## src/rtl/register_file.sv

```systemverilog
// 32x32 general-purpose register file for the single-cycle MIPS datapath.
// Two asynchronous read ports, one clocked write port, and register 0 always reads as zero.
module register_file #(
  parameter int DATA_WIDTH = 32,
  parameter int ADDR_WIDTH = 5
) (
  input  logic                  clk,
  input  logic                  rstb,
  input  logic                  RegWr,
  input  logic [ADDR_WIDTH-1:0] Rw,
  input  logic [ADDR_WIDTH-1:0] Ra,
  input  logic [ADDR_WIDTH-1:0] Rb,
  input  logic [DATA_WIDTH-1:0] busW,
  output logic [DATA_WIDTH-1:0] busA,
  output logic [DATA_WIDTH-1:0] busB
);

  localparam int NumRegs = 2 ** ADDR_WIDTH;

  logic [DATA_WIDTH-1:0] regs [NumRegs];

  // Reset wins over a same-cycle write; writes aimed at register 0 are dropped.
  always_ff @(posedge clk) begin
    if (rstb) begin
      for (int i = 0; i < NumRegs; i++) begin
        regs[i] <= '0;
      end
    end else if (RegWr && (Rw != '0)) begin
      regs[Rw] <= busW;
    end
  end

  // No write bypass: a read of the register being written shows the old value until the edge.
  assign busA = (Ra == '0) ? '0 : regs[Ra];
  assign busB = (Rb == '0) ? '0 : regs[Rb];

endmodule

```

## config.mk

```make
export PLATFORM = ihp-sg13g2
export DESIGN_NAME = register_file
export DESIGN_NICKNAME = d
export VERILOG_FILES = /design/src/rtl/register_file.sv
export SDC_FILE = /design/constraint.sdc
export NUM_CORES = 2
export LEC_CHECK = 0
export BUFFER_PORTS_ARGS = -buffer_cell sg13g2_buf_2
export CAP_MARGIN = 20
export CORE_UTILIZATION = 50
export CTS_CLUSTER_SIZE = 8
export DETAILED_ROUTE_END_ITERATION = 7
export PLACE_DENSITY = 0.68
export SYNTH_ARGS = -nofsm -noshare
export SYNTH_HDL_FRONTEND = slang
export SYNTH_SLANG_ARGS = --single-unit
```

## constraint.sdc

```tcl
create_clock -name clk -period 1.4 [get_ports clk]
set_input_delay 0.28 -clock clk [delete_from_list [all_inputs] [get_ports clk]]
set_output_delay 0.28 -clock clk [all_outputs]
set_load 0.005 [all_outputs]
```

==> impl_metrics.yaml <==
logic_synthesis:
  ys.warnings.count: 1
  synth_largest_area_cell: "dfrbpq_1"
  yosys.cell_count.top_type: "dfrbpq_1"
  avgSynthCellArea_um2: 19.2
  leading_cell_types_by_count_after_synthesis: "dfrbpq_1 (992), o21ai_1 (975), nand2b_1 (941)"
  synth_largest_type_area_fraction_pct: 42.5
  synth.lib_cells_used.distinct: 34
  post_synth_inst_count: 5938
  synth_area_um2: 114000
  netlist_top_cells_area: "dfrbpq_1 (43%), mux4_1 (14%), o21ai_1 (7.7%)"
  flops_latches_synth: 992
  dominantRegCellSynth: "dfrbpq_1"
  synth_sequential_area_ratio_pct: 42.5
worst_setup_path:
  r2r_start: "regs[12][30]$_SDFFCE_PN0P_"
  path_cells: "buf_16, buf_16, nor2b_2, buf_16, buf_8, a221oi_1, nor2_1, a221oi_1, a221oi_1, buf_4, buf_8"
  ff2ff_path_depth: 4
  ff2ff_setup_slack_ns: 0.78
  critPathMaxStageDelay_ns: 0.36
  timing.critical_path.slowest_stage_cell: "a221oi_1"
  worst_path_max_fanout: 8
  critPathRequiredTime_ns: 1.12
  cp_endpoint_kind: "output pin"
  worst_setup_path_start_kind: "input pin"
  worstPathArrival_ns: 1.71
  worst_r2r_end: "regs[12][30]$_SDFFCE_PN0P_"
  timing.setup.critical_path_class: "in2out"
clocking:
  cts_max_path_buffers: 4
  cts_made_buffers: 173
  tritoncts: "done"
  cts.reportedPaths.clkPinSlew_ns: 0.03
  cts.sinks: 992
  htree_num_levels: 5
  cts-root-buf: "buf_16"
  clk-insertion-delay-late_ns: 0.41
detailed_routing:
  first_iter_violations: 3601
  drt_first_pass_iters: 5
  antenna_left: 0
  num_vias: 50900
  drc: 0
  route.final.wire_length_mm: 284
  vias_per_cell: 6.37
  wl_per_instance_um: 35.7
pwr:
  power_frac_clock_pct: 38.2
  swShare_pct: 16.7
  static-leakage-power_nw: 6550
  comb_power_share_pct: 8.4
  seqPwrFrac_pct: 53.4
  power_density_nw_per_um2: 512
  power.internal_mw: 60.5
  power.net_switching_mw: 12.2
  vdd.ir_drop.worst_mv: 33.7
cells_and_area:
  flow.area_growth_from_synthesis_pct: 24.4
  largest_register_ffs: 992
  final-instance-count-excl-fill: 7978
  multiInputGateArea_um2: 53800
  n_antenna_cell: 0
  layout.nets: 8026
  biggestRegsByFlops: "regs: 992 flops"
  finish.instance_area_um2: 142000
  regMostFlops: "regs"
  layout-drive-gt1-share_pct: 21.9
  layout.filler_cells: 10900
  layout.area.seq_um2: 49000
sta:
  maximum_achievable_frequency_mhz: 503
  final_min_period_over_clock_period_pct: 142
  report.final.hold_viol_count: 0
  finalWorstSetupSlack_ns: -0.588
  fanout_violations: 1
  timing.clock.skew_ns: 0
  rsz0062_at_grt: "yes"
  drv_slew: 0
  max-slew-margin-rel_pct: 80.9
  setup-violations-final: 64
  minimum_clock_period_after_layout_ns: 1.99
  tightest_slew_ns: 0.480
worst_hold_path:
  hold_path_class: "in2reg"
  worstHoldEndpoint: "regs[5][18]$_SDFFCE_PN0P_"
  whs_path_depth: 3
  timing.hold.worst.start: "busW[18]"
floorplanning:
  fp-row-count: 126
  die_width_um: 513
  ios: 114
  die_height_um: 513
  die_area_um2: 263000
  nWellTaps: 0
  placeable_area_um2: 227000
  initial_cell_density_of_the_core_pct: 50.2
global_routing:
  grt_pass1_vias: 50000
  globalRouteTotalUtil_pct: 13.4
  grt_pass1_wl_mm: 407
  overflow: 0
  antenna_violations_before_repair: 2
  maximum_number_of_pins_on_one_net_before_global_route_repair: 17
placement:
  post_dp_cell_area_um2: 129000
  globalplace.congestion: 0.483
  placedCellCount: 7668
  dp_slack_ns: -0.878
  place.port_buffers: 113
  detailedPlacementHpwl_mm: 218
status:
  violations: "fanout limit, setup timing"
  run_status: "complete, but fails checks"
run:
  cap_viol_max_count: 0
cells in the final DEF (no fill, tap or decap), types with 205 or more instances in the layout:
master	n
mux4_1	413
buf_2	294
o21ai_1	975
dfrbpq_2	205
buf_8	385
buf_16	307
buf_1	615
dfrbpq_1	787
nand2_1	649
nand2b_1	940
nand2_2	362
mux2_1	315
tiehi	992
repair_timing:
action	CTS	global route
hold endpoints to repair	11	0
gates cloned	0	0
hold buffers	10	0
endpoints found under the setup margin	64	64
setup buffers	101	65
resized for setup	400	174
pin swaps	163	132
through the flow:
stage / setup TNS (ns) / power [mW] / utilization [%] / hold WS, ns
2_1_floorplan: 0 / 42.9 / - / 0.286
3_3_place_gp: -90.47 / 44.6 / 56.9 / 0.298
3_5_place_dp: -111.50 / 44.6 / 56.9 / 0.302
4_1_cts: -27.04 / 72.4 / 61.9 / 0.00331
5_1_grt: -31.60 / 74.0 / 62.4 / 0.0117
6_report: -25.29 / 72.7 / 62.4 / 0.103
worst max-delay path, delay by kind of cell:
family          cells  cell delay [ns]
simple gates        2             0.19
buf+inv             6             0.64
compound gates      3             0.59
how the worst max path moves through the flow:
stage | cells past startpoint | endpoint | from | slack [ns]
after floorplan | 7 | busA[0] | Ra[0] | 0.02
after global placement | 10 | busB[15] | Rb[0] | -0.89
after detailed placement | 10 | busB[15] | Rb[0] | -0.88
after CTS | 6 | busB[15] | regs[10][15]$_SDFFCE_PN0P_ | -0.68
after global routing | 7 | busB[15] | regs[3][15]$_SDFFCE_PN0P_ | -0.76
final | 11 | busB[15] | Rb[0] | -0.59
cell type report:
cell class | instances | share of cell area (%)
multi-input cells | 4253 | 37.9
tie cells | 992 | 5.07
clock buffers | 177 | 5.65
repair buffers | 1555 | 16.9
inverters | 9 | 0.0345
flip-flops and latches | 992 | 34.5
routing by layer:
layer	share of wire (%)	wire, um	track usage, %
Metal5	0.13	365	0.0244
Metal4	4.7	13400	0.743
Metal3	44	126000	21.8
Metal2	51	145000	32.2
kinds of logic after synthesis:
kind of cell | after synthesis | synth area share (%)
AND/OR/NAND/NOR | 2380 | 18.5
AO/OA/AOI/OAI | 1144 | 9.53
flip-flops | 992 | 42.5
multiplexers | 729 | 18.8
buffers and inverters | 692 | 10.6
other | 1 | 0.00635
power by group through the flow:
stage                     sequential [mW]  combinational (mW)  clock (mW)
after CTS                            38.8                5.88        27.7
after floorplan                      39.0                3.91           0
final                                38.8                6.11        27.8
after detailed placement             39.1                5.52           0
after global routing                 38.8                6.39        28.8
after global placement               39.1                5.49           0
No activity file was read; power rests on OpenSTA's default activity.
